File: config.mk
export PLATFORM = ihp-sg13g2
export DESIGN_NAME = alu_scheduler
export DESIGN_NICKNAME = d
export VERILOG_FILES = /design/src/rtl/alu_pkg.sv /design/src/rtl/alu.sv /design/src/rtl/rr_arbiter2.sv /design/src/rtl/alu_scheduler.sv
export SDC_FILE = /design/constraint.sdc
export NUM_CORES = 1
export LEC_CHECK = 0
export BUFFER_PORTS_ARGS = -buffer_cell sg13g2_buf_2
export CAP_MARGIN = 20
export CORE_ASPECT_RATIO = 1.5
export CORE_MARGIN = 25
export CORE_UTILIZATION = 35
export CTS_CLUSTER_SIZE = 4
export DETAILED_ROUTE_END_ITERATION = 7
export PLACE_DENSITY = 0.5
export SYNTH_ARGS = -nofsm -noshare
export SYNTH_HDL_FRONTEND = slang
export SYNTH_HIERARCHICAL = 1
export SYNTH_SLANG_ARGS = --single-unit
File: constraint.sdc
create_clock -name clk -period 5.5 [get_ports clk]
set_clock_uncertainty 0.2 [all_clocks]
set_input_delay 1.1 -clock clk [delete_from_list [all_inputs] [get_ports clk]]
set_output_delay 1.1 -clock clk [all_outputs]
set_load 0.05 [all_outputs]
File: src/rtl/alu_pkg.sv
// Shared ALU definitions: opcodes, flag bit positions and the request payload.
// Imported by the ALU, the arbiter wrapper and the scheduler top.
package alu_pkg;

  localparam logic [3:0] ALU_ADD = 4'b0000;
  localparam logic [3:0] ALU_AND = 4'b0001;
  localparam logic [3:0] ALU_SUB = 4'b0010;
  localparam logic [3:0] ALU_OR  = 4'b0011;
  localparam logic [3:0] ALU_XOR = 4'b0100;

  localparam int FLAG_C = 0;
  localparam int FLAG_V = 1;
  localparam int FLAG_Z = 2;
  localparam int FLAG_N = 3;

  typedef struct packed {
    logic [31:0] a;
    logic [31:0] b;
    logic [3:0]  op;
    logic        cin;
    logic        usecc;
    logic        setcc;
  } alu_req_t;

endpackage

File: src/rtl/alu.sv
// Combinational 32-bit ALU with SPARC-style carry/borrow and {N,Z,V,C} flags.
// SUB computes a - b - cin; C is the borrow out.
module alu
  import alu_pkg::*;
(
  input  logic [31:0] a,
  input  logic [31:0] b,
  input  logic        cin,
  input  logic [3:0]  opcode,
  output logic [31:0] y,
  output logic [3:0]  flags
);

  logic [32:0] sum;
  logic        v;
  logic        c;

  // NOTE: every output of an always_comb gets a default first, so no path can infer a latch.
  always_comb begin
    sum   = '0;
    y     = a;
    v     = 1'b0;
    c     = 1'b0;
    flags = '0;
    case (opcode)
      ALU_ADD: begin
        sum = {1'b0, a} + {1'b0, b} + {32'b0, cin};
        y   = sum[31:0];
        c   = sum[32];
        v   = (a[31] == b[31]) && (y[31] != a[31]);
      end
      ALU_SUB: begin
        sum = {1'b0, a} - {1'b0, b} - {32'b0, cin};
        y   = sum[31:0];
        c   = sum[32];
        v   = (a[31] != b[31]) && (y[31] != a[31]);
      end
      ALU_AND: y = a & b;
      ALU_OR:  y = a | b;
      ALU_XOR: y = a ^ b;
      default: y = a;
    endcase
    flags[FLAG_N] = y[31];
    flags[FLAG_Z] = (y == 32'd0);
    flags[FLAG_V] = v;
    flags[FLAG_C] = c;
  end

endmodule

File: src/rtl/rr_arbiter2.sv
// Two-way round-robin arbiter; 'last' names the most recent winner and
// only moves on a real grant.
module rr_arbiter2 (
  input  logic       clk,
  input  logic       reset,
  input  logic       grant_en,
  input  logic [1:0] req,
  output logic [1:0] grant
);

  logic last;

  always_comb begin
    grant = 2'b00;
    if (grant_en) begin
      case (req)
        2'b01:   grant = 2'b01;
        2'b10:   grant = 2'b10;
        2'b11:   grant = last ? 2'b01 : 2'b10;
        default: grant = 2'b00;
      endcase
    end
  end

  // NOTE: sequential state uses non-blocking assignments so every flop samples pre-edge values.
  always_ff @(posedge clk) begin
    if (reset)         last <= 1'b1;
    else if (grant[0]) last <= 1'b0;
    else if (grant[1]) last <= 1'b1;
  end

endmodule

File: src/rtl/alu_scheduler.sv
// Shares one ALU between two requesters through an execute (E) and result (W)
// register pair with back-pressure; owns the icc condition codes.
module alu_scheduler
  import alu_pkg::*;
#(
  parameter logic [3:0] ICC_RESET = 4'b0000
) (
  input  logic            clk,
  input  logic            reset,
  input  logic [1:0]      req_valid,
  output logic [1:0]      req_ready,
  input  logic [1:0][31:0] req_a,
  input  logic [1:0][31:0] req_b,
  input  logic [1:0][3:0] req_op,
  input  logic [1:0]      req_cin,
  input  logic [1:0]      req_usecc,
  input  logic [1:0]      req_setcc,
  output logic            rsp_valid,
  input  logic            rsp_ready,
  output logic            rsp_id,
  output logic [31:0]     rsp_y,
  output logic [3:0]      rsp_flags,
  output logic [3:0]      icc
);

  alu_req_t    e_req;
  alu_req_t    req_sel;
  logic        e_valid;
  logic        e_id;
  logic        w_valid;
  logic        w_id;
  logic [31:0] w_y;
  logic [3:0]  w_flags;
  logic [3:0]  icc_q;

  logic        w_free;
  logic        e_adv;
  logic        e_free;
  logic [1:0]  grant;
  logic        sel;
  logic        alu_cin;
  logic [31:0] alu_y;
  logic [3:0]  alu_flags;

  assign w_free = !w_valid || rsp_ready;
  assign e_adv  = e_valid && w_free;
  assign e_free = !e_valid || e_adv;

  rr_arbiter2 u_arb (
    .clk      (clk),
    .reset    (reset),
    .grant_en (e_free && !reset),
    .req      (req_valid),
    .grant    (grant)
  );

  assign req_ready = grant;
  assign sel       = grant[1];

  always_comb begin
    req_sel = '{a:     req_a[sel],
                b:     req_b[sel],
                op:    req_op[sel],
                cin:   req_cin[sel],
                usecc: req_usecc[sel],
                setcc: req_setcc[sel]};
  end

  // Carry-in is resolved while the op sits in E; any earlier set-cc op has already written icc.
  assign alu_cin = e_req.usecc ? icc_q[FLAG_C] : e_req.cin;

  alu u_alu (
    .a      (e_req.a),
    .b      (e_req.b),
    .cin    (alu_cin),
    .opcode (e_req.op),
    .y      (alu_y),
    .flags  (alu_flags)
  );

  // NOTE: the E payload is not reset; e_valid alone qualifies it, so no reset mux is spent on data.
  always_ff @(posedge clk) begin
    if (|grant) begin
      e_req <= req_sel;
      e_id  <= sel;
    end
  end

  always_ff @(posedge clk) begin
    if (reset) begin
      e_valid <= 1'b0;
      w_valid <= 1'b0;
      w_y     <= '0;
      w_flags <= '0;
      w_id    <= 1'b0;
      icc_q   <= ICC_RESET;
    end else begin
      if (e_adv) begin
        w_valid <= 1'b1;
        w_y     <= alu_y;
        w_flags <= alu_flags;
        w_id    <= e_id;
        if (e_req.setcc) icc_q <= alu_flags;
      end else if (w_valid && rsp_ready) begin
        w_valid <= 1'b0;
      end

      if (|grant)     e_valid <= 1'b1;
      else if (e_adv) e_valid <= 1'b0;
    end
  end

  assign rsp_valid = w_valid;
  assign rsp_id    = w_id;
  assign rsp_y     = w_y;
  assign rsp_flags = w_flags;
  assign icc       = icc_q;

endmodule

File: ihp-sg13g2_excerpts/config.mk
# Excerpt of ihp-sg13g2/config.mk
# A value set with ?= is a default, which the design's own settings replace.
export DONT_USE_CELLS += \
sg13g2_lgcp_1 \
sg13g2_sighold \
sg13g2_slgcp_1 \
sg13g2_dfrbp_2
export MIN_ROUTING_LAYER    ?= Metal2
export MAX_ROUTING_LAYER    ?= Metal5
File: ihp-sg13g2_excerpts/tech.lef
# Excerpt of ihp-sg13g2/lef/sg13g2_tech.lef
LAYER Metal1
  TYPE ROUTING ;
  DIRECTION HORIZONTAL ;
  PITCH 0.42 ;
  WIDTH 0.16 ;
END Metal1
LAYER Metal2
  TYPE ROUTING ;
  DIRECTION VERTICAL ;
  PITCH 0.48 ;
  WIDTH 0.20 ;
END Metal2
LAYER Metal3
  TYPE ROUTING ;
  DIRECTION HORIZONTAL ;
  PITCH 0.42 ;
  WIDTH 0.20 ;
END Metal3
LAYER Metal4
  TYPE ROUTING ;
  DIRECTION VERTICAL ;
  PITCH 0.48 ;
  WIDTH 0.20 ;
END Metal4
LAYER Metal5
  TYPE ROUTING ;
  DIRECTION HORIZONTAL ;
  PITCH 0.42 ;
  WIDTH 0.20 ;
END Metal5
# Excerpt of ihp-sg13g2/lef/sg13g2_stdcell.lef
SITE CoreSite
  CLASS CORE ;
  SIZE 0.48 BY 3.78 ;
END CoreSite
File: ihp-sg13g2_excerpts/setRC.tcl
# Excerpt of ihp-sg13g2/setRC.tcl
# Resistance in kohm and capacitance in pF, per um of wire. Final timing uses extracted values instead.
set_layer_rc -layer Metal2 -resistance 2.53519E-03 -capacitance 1.69121E-04
set_layer_rc -layer Metal3 -resistance 1.54329E-03 -capacitance 1.82832E-04
set_layer_rc -layer Metal4 -resistance 6.31424E-04 -capacitance 1.66454E-04
set_layer_rc -layer Metal5 -resistance 6.84051E-04 -capacitance 8.57431E-05
set_wire_rc -signal -resistance 2.07259E-03 -capacitance 1.73072E-04
set_wire_rc -clock -resistance 2.48603E-03 -capacitance 1.44812E-04
File: ihp-sg13g2_excerpts/cells.lib
/* An excerpt, not the whole library; the values are those that the flow read. Cells: for some kinds
   of gate, the type with the most instances after synthesis. It also covers part of the worst setup
   path after synthesis. Some of that path's arcs have their delay table, with only the index points
   near the path's slews and loads. Where several tables fit an arc's edges, the slowest sets its
   delay; tables that set no delay on this path are left out. Further tables are examples, with
   their first few index points only. Other cells, attributes and tables are omitted. */
/* ihp-sg13g2/lib/sg13g2_stdcell_typ_1p20V_25C.lib */
library (sg13g2_stdcell_typ_1p20V_25C) {
  delay_model : table_lookup;
  capacitive_load_unit (1,pf);
  leakage_power_unit : "1pW";
  time_unit : "1ns";
  voltage_unit : "1V";
  nom_temperature : 25;
  nom_voltage : 1.2;
  operating_conditions (sg13g2_stdcell_typ_1p20V_25C) {
    process : 1;
    temperature : 25;
    voltage : 1.2;
  }
  power_lut_template (POWER_7x7ds1) {
    variable_1 : input_transition_time;
    variable_2 : total_output_net_capacitance;
  }
  lu_table_template (TIMING_DELAY_7x7ds1) {
    variable_1 : input_net_transition;
    variable_2 : total_output_net_capacitance;
  }
  cell (sg13g2_a21oi_1) {
    area : 9.072;
    cell_leakage_power : 114.477;
    pin (Y) {
      direction : "output";
      function : "!((A1*A2)+B1)";
      timing () {
        related_pin : "B1";
        timing_sense : negative_unate;
        timing_type : combinational;
        when : "(A1 * !A2)";
        cell_rise (TIMING_DELAY_7x7ds1) {
          index_1 ("0.0186, 0.0966");
          index_2 ("0.001, 0.0234, 0.039, 0.0648, 0.108");
          values ( \
            "0.0442518, 0.177882, 0.26846, 0.41776, 0.667508", \
            "0.0714742, 0.213119, 0.303945, 0.453705, 0.703854" \
          );
        }
      }
      internal_power () {
        related_pin : "B1";
        rise_power (POWER_7x7ds1) {
          index_1 ("0.0186, 0.0966, 0.174");
          index_2 ("0.001, 0.0234");
          values ( \
            "0.00220478, 0.00264468", \
            "0.00214634, 0.00240001", \
            "0.00229774, 0.00232475" \
          );
        }
      }
    }
    pin (A1) {
      direction : "input";
      capacitance : 0.00301392;
      rise_capacitance : 0.00298592;
      fall_capacitance : 0.00304192;
    }
    pin (A2) {
      direction : "input";
      capacitance : 0.00304949;
      rise_capacitance : 0.00309582;
      fall_capacitance : 0.00300316;
    }
    pin (B1) {
      direction : "input";
      capacitance : 0.00287829;
      rise_capacitance : 0.0029488;
      fall_capacitance : 0.00280779;
    }
  }
  cell (sg13g2_buf_1) {
    area : 7.2576;
    cell_leakage_power : 110.317;
    pin (X) {
      direction : "output";
      function : "A";
      timing () {
        related_pin : "A";
        timing_sense : positive_unate;
        timing_type : combinational;
        cell_fall (TIMING_DELAY_7x7ds1) {
          index_1 ("0.0186, 0.0966");
          index_2 ("0.001, 0.0234, 0.039");
          values ( \
            "0.0526983, 0.107891, 0.142774", \
            "0.0854813, 0.142136, 0.177085" \
          );
        }
      }
    }
    pin (A) {
      direction : "input";
      capacitance : 0.00226339;
      rise_capacitance : 0.00229273;
      fall_capacitance : 0.00223405;
    }
  }
  cell (sg13g2_buf_2) {
    area : 9.072;
    pin (X) {
      direction : "output";
      function : "A";
      timing () {
        related_pin : "A";
        timing_sense : positive_unate;
        timing_type : combinational;
        cell_fall (TIMING_DELAY_7x7ds1) {
          index_1 ("0.0186, 0.0966");
          index_2 ("0.001, 0.0468, 0.078");
          values ( \
            "0.0610477, 0.122568, 0.157706", \
            "0.0973287, 0.160149, 0.195372" \
          );
        }
      }
    }
    pin (A) {
      direction : "input";
      capacitance : 0.00261926;
      rise_capacitance : 0.002663;
      fall_capacitance : 0.00257552;
    }
  }
  cell (sg13g2_nand2_1) {
    area : 7.2576;
    cell_leakage_power : 81.2456;
    pin (Y) {
      direction : "output";
      function : "!(A*B)";
      timing () {
        related_pin : "B";
        timing_sense : negative_unate;
        timing_type : combinational;
        cell_fall (TIMING_DELAY_7x7ds1) {
          index_1 ("0.0966, 0.174");
          index_2 ("0.001, 0.0234");
          values ( \
            "0.0596944, 0.16506", \
            "0.0739712, 0.196359" \
          );
        }
      }
    }
    pin (A) {
      direction : "input";
      capacitance : 0.00288593;
      rise_capacitance : 0.00292764;
      fall_capacitance : 0.00284422;
    }
    pin (B) {
      direction : "input";
      capacitance : 0.00297812;
      rise_capacitance : 0.00309603;
      fall_capacitance : 0.0028602;
    }
  }
  cell (sg13g2_o21ai_1) {
    area : 9.072;
    cell_leakage_power : 126.64;
    pin (Y) {
      direction : "output";
      function : "!((A1+A2)*B1)";
      internal_power () {
        related_pin : "B1";
        rise_power (POWER_7x7ds1) {
          index_1 ("0.0186, 0.0966, 0.174");
          index_2 ("0.001, 0.0234, 0.039");
          values ( \
            "0.00172614, 0.00224959, 0.00224182", \
            "0.00156982, 0.00200902, 0.00204874", \
            "0.00172095, 0.00186158, 0.00200056" \
          );
        }
      }
    }
    pin (A1) {
      direction : "input";
      capacitance : 0.00337155;
      rise_capacitance : 0.00346418;
      fall_capacitance : 0.00327892;
    }
    pin (A2) {
      direction : "input";
      capacitance : 0.0033406;
      rise_capacitance : 0.00352754;
      fall_capacitance : 0.00315366;
    }
    pin (B1) {
      direction : "input";
      capacitance : 0.00320963;
      rise_capacitance : 0.00329962;
      fall_capacitance : 0.00311964;
    }
  }
}
-- Use of the excerpt's cells after synthesis
- cells by type (cell type ; number ; area of all instances (um^2)):
    o21ai_1 ; 275 ; 2494.8
    a21oi_1 ; 206 ; 1868.8
    nand2_1 ; 163 ; 1183.0
    buf_1 ; 137 ; 994.3
    buf_2 ; 36 ; 326.6
    other types (31) ; 1048 ; 15503.9
    total ; 1865 ; 22371.4

-- Slew, load and delay along the worst setup path after synthesis
No wires, ideal clock.
- kind: input port to output port
- arrival at the input port: 1.1000 ns
- arcs (cell type ; arc ; transitions ; input transition (ns) ; fanout ; load capacitance (pF) ; cell delay (ns)):
    buf_2 ; A->X ; fall->fall ; 0.0000 ; 10 ; 0.0264 ; 0.0863
    buf_1 ; A->X ; fall->fall ; 0.0521 ; 10 ; 0.0281 ; 0.1331
    a21oi_1 ; B1->Y ; fall->rise ; 0.0940 ; 4 ; 0.0121 ; 0.1409
    nand2_1 ; B->Y ; rise->fall ; 0.1338 ; 1 ; 0.0028 ; 0.0757
    a21oi_1 ; B1->Y ; fall->rise ; 0.0422 ; 2 ; 0.0587 ; 0.3934
- arrival time: 1.9294 ns
- required time: 4.2000 ns
- slack: 2.2706 ns

==> impl_metrics.env <==
export IMPL_area_growth_pct=20.5
export IMPL_start_util=0.355
export IMPL_clock_sinks=116
export IMPL_slowest_delay_ps=320
export IMPL_numPortBuffers=190
export IMPL_cts_made_buffers=49
export IMPL_tapCellCount=0
export IMPL_clock_latency_ps=300
export IMPL_routabilityCongestion=0.535
export IMPL_grt_pass1_vias=14200
export IMPL_fmax_ghz=0.264
export IMPL_fillers=4162
export IMPL_power_density_mw_per_mm2=179
export IMPL_htreeDepth=5
export IMPL_pin_count=191
export IMPL_critPathTopFamily="simple AND/OR/NAND/NOR gates"
export IMPL_ys_ff_latch=116
export IMPL_mappedNetlistArea_mm2=0.0224
export IMPL_slew_headroom=0.480
export IMPL_critical_path_class="register to register"
export IMPL_ys_types=36
export IMPL_drcViolationCount=0
export IMPL_overflow=0
export IMPL_worstRegToRegCells=16
export IMPL_hold_violations=0
export IMPL_grt_max_degree=17
export IMPL_num_nets_final=2377
export IMPL_path_buf_inv=0
export IMPL_cp_depth=16
export IMPL_fin_setup_tns_ps=0
export IMPL_cts_root_buf="buf_16"
export IMPL_antenna_found_initial=0
export IMPL_maxSlewViolCount=0
export IMPL_fanout_violations=1
export IMPL_holdBufCountCts=0
export IMPL_cts_tree="done"
export IMPL_layout_cells_non_filler=2240
export IMPL_rsz0062_at_grt="no"
export IMPL_wl_per_cell_um=30.2
export IMPL_clk_pin_slew_worst_paths_ps=20
export IMPL_cp_arrival_ps=3760
export IMPL_dp_hpwl_mm=56.1
export IMPL_die_area_mm2=0.0922
export IMPL_cp_end_kind="register"
export IMPL_ys_warn_count=5
export IMPL_die_w_um=256
export IMPL_finalCritPeriodShare=0.689
export IMPL_viasPerCell=6.40
export IMPL_vias=14300
export IMPL_synthCells=1865
export IMPL_clock_path_buffers=3
export IMPL_rows=81
export IMPL_grt_pass1_wl_mm=101
export IMPL_hold_ws_ps=102
export IMPL_die_y_um=360
export IMPL_max_cap_violations=0
export IMPL_crit_fanout=7
export IMPL_startpoint_type="register"
export IMPL_drive_gt1_frac=0.113
export IMPL_avgSynthCellArea_um2=12.0
export IMPL_drt_total_wl_mm=67.7
export IMPL_dr_pass1_iters=5
export IMPL_slowest_stage="nor4_1"
export IMPL_total_power_mw=4.83
export IMPL_grt_usage=0.0961
export IMPL_hold_path_class="register to register"
export IMPL_initialDrtViolationCount=945
export IMPL_insertedDiodeCount=0
export IMPL_layout_common_cells="o21ai_1 (275), a21oi_1 (206), buf_1 (204)"
export IMPL_cts_repair_resized=0
export IMPL_setup_viol=0
export IMPL_failed_checks="fanout limit"
export IMPL_synth_seq_area_share=0.254
export IMPL_core_area_mm2=0.0630
export IMPL_dp_cells=2179
export IMPL_hold_depth=2
export IMPL_period_minus_slack_ps=3790
export IMPL_p_leak_nw=2360
export IMPL_ant_nets=0
export IMPL_postCtsSetupBuffers=0
export IMPL_path_cells="mux2_1, nor2_1, nor4_2, nor3_2, or4_1, o21ai_1, a22oi_1, and3_1, or4_1, nor4_1, nand4_1, nor4_1, nand4_1, nor4_2, nor2b_1, mux2_1"
export IMPL_ir_drop_mv=5.35
export IMPL_required_ps=5480
export IMPL_status="complete, but fails checks"
export IMPL_worst_pin_slew_ps=1300
export IMPL_final_common_cell="o21ai_1"
==> final cells by class <==
| class | count | area [µm²] | area share |
|---|---|---|---|
| Sequential cell | 116 | 5680 | 0.211 |
| Inverter | 58 | 327 | 0.0121 |
| Timing Repair Buffer | 394 | 3200 | 0.119 |
| Multi-Input combinational cell | 1495 | 14600 | 0.542 |
| Tie cell | 116 | 842 | 0.0312 |
| Clock inverter | 12 | 65.3 | 0.00242 |
| Clock buffer | 49 | 2220 | 0.0825 |
==> metrics by stage <==
stage,cell area (µm²),util,setup slack (ps)
finish,26900,0.427,1710
global placement,24700,0.391,1790
detailed placement,24700,0.391,1720
global route,26900,0.427,1430
CTS,26900,0.427,1710
floorplan,23200,-,2270
==> power breakdown <==
part | switching (mW) | internal [mW]
combinational | 1.09 | 0.612
clock | 0.449 | 1.29
sequential | 0.0995 | 1.29
total | 1.64 | 3.19
==> worst register-to-register path, delay by kind of cell, from the launching register on <==
kind            cells  stage delay (ps)
compound gates      2              520
mux                 2              330
simple gates       12             2410
flops               1              220
==> synth_stat cells, drive strengths merged <==
cell,count,share of area
nand3b,11,0.0062
nor2b,57,0.023
buf,194,0.078
nor2,118,0.038
xnor2,46,0.030
dfrbpq,116,0.25
and4,3,0.0019
or3,9,0.0051
nand2b,61,0.025
a22oi,51,0.025
xor2,27,0.018
a21o,42,0.024
a21oi,208,0.085
and2,99,0.040
nor3,46,0.020
nand2,163,0.053
nor4,26,0.014
or4,8,0.0052
a221oi,55,0.036
or2,29,0.012
tiehi,2,0.00065
mux2,28,0.023
nand3,92,0.037
o21ai,275,0.11
and3,12,0.0068
inv,58,0.015
nand4,29,0.014
==> state kept, by name (all words and copies together) (netlist names) <==
name / cells
e_req: 71
rsp_y: 32
icc: 4
rsp_flags: 4
e_id: 1
e_valid: 1
rsp_id: 1
rsp_valid: 1
u_arb/last: 1
==> cell families (layout without fill, tap and decap cells) <==
family	count (synthesis)	count (layout)	share of synthesized area
AOI/OAI and AO/OA	631	631	0.281
muxes	28	28	0.0227
buffers and inverters	252	513	0.0925
and+or+nand+nor	763	763	0.302
xor gates and xnor gates	73	73	0.0474
other	2	116	0.000649
DFF	116	116	0.254
==> path summary, 6_finish.rpt <==
| path | start | to | slack (ps) |
|---|---|---|---|
| worst max register to register | icc[0]$_SDFFE_PP0P_ | icc[2]$_SDFFE_PP0P_ | 1710 |
| worst max-delay path | icc[0]$_SDFFE_PP0P_ | icc[2]$_SDFFE_PP0P_ | 1710 |
| worst min-delay path | rsp_y[10]$_SDFFE_PP0P_ | rsp_y[10]$_SDFFE_PP0P_ | 100 |
| worst min register to register | rsp_y[10]$_SDFFE_PP0P_ | rsp_y[10]$_SDFFE_PP0P_ | 100 |
==> metal layers <==
layer	track usage	wire, µm	vias to the layer above
Metal5	0	36	-
Metal4	0.00335	3380	5
Metal3	0.165	32900	472
Metal2	0.221	31400	6592
Metal1	-	-	7260
Power figures use the tool's default switching activity.
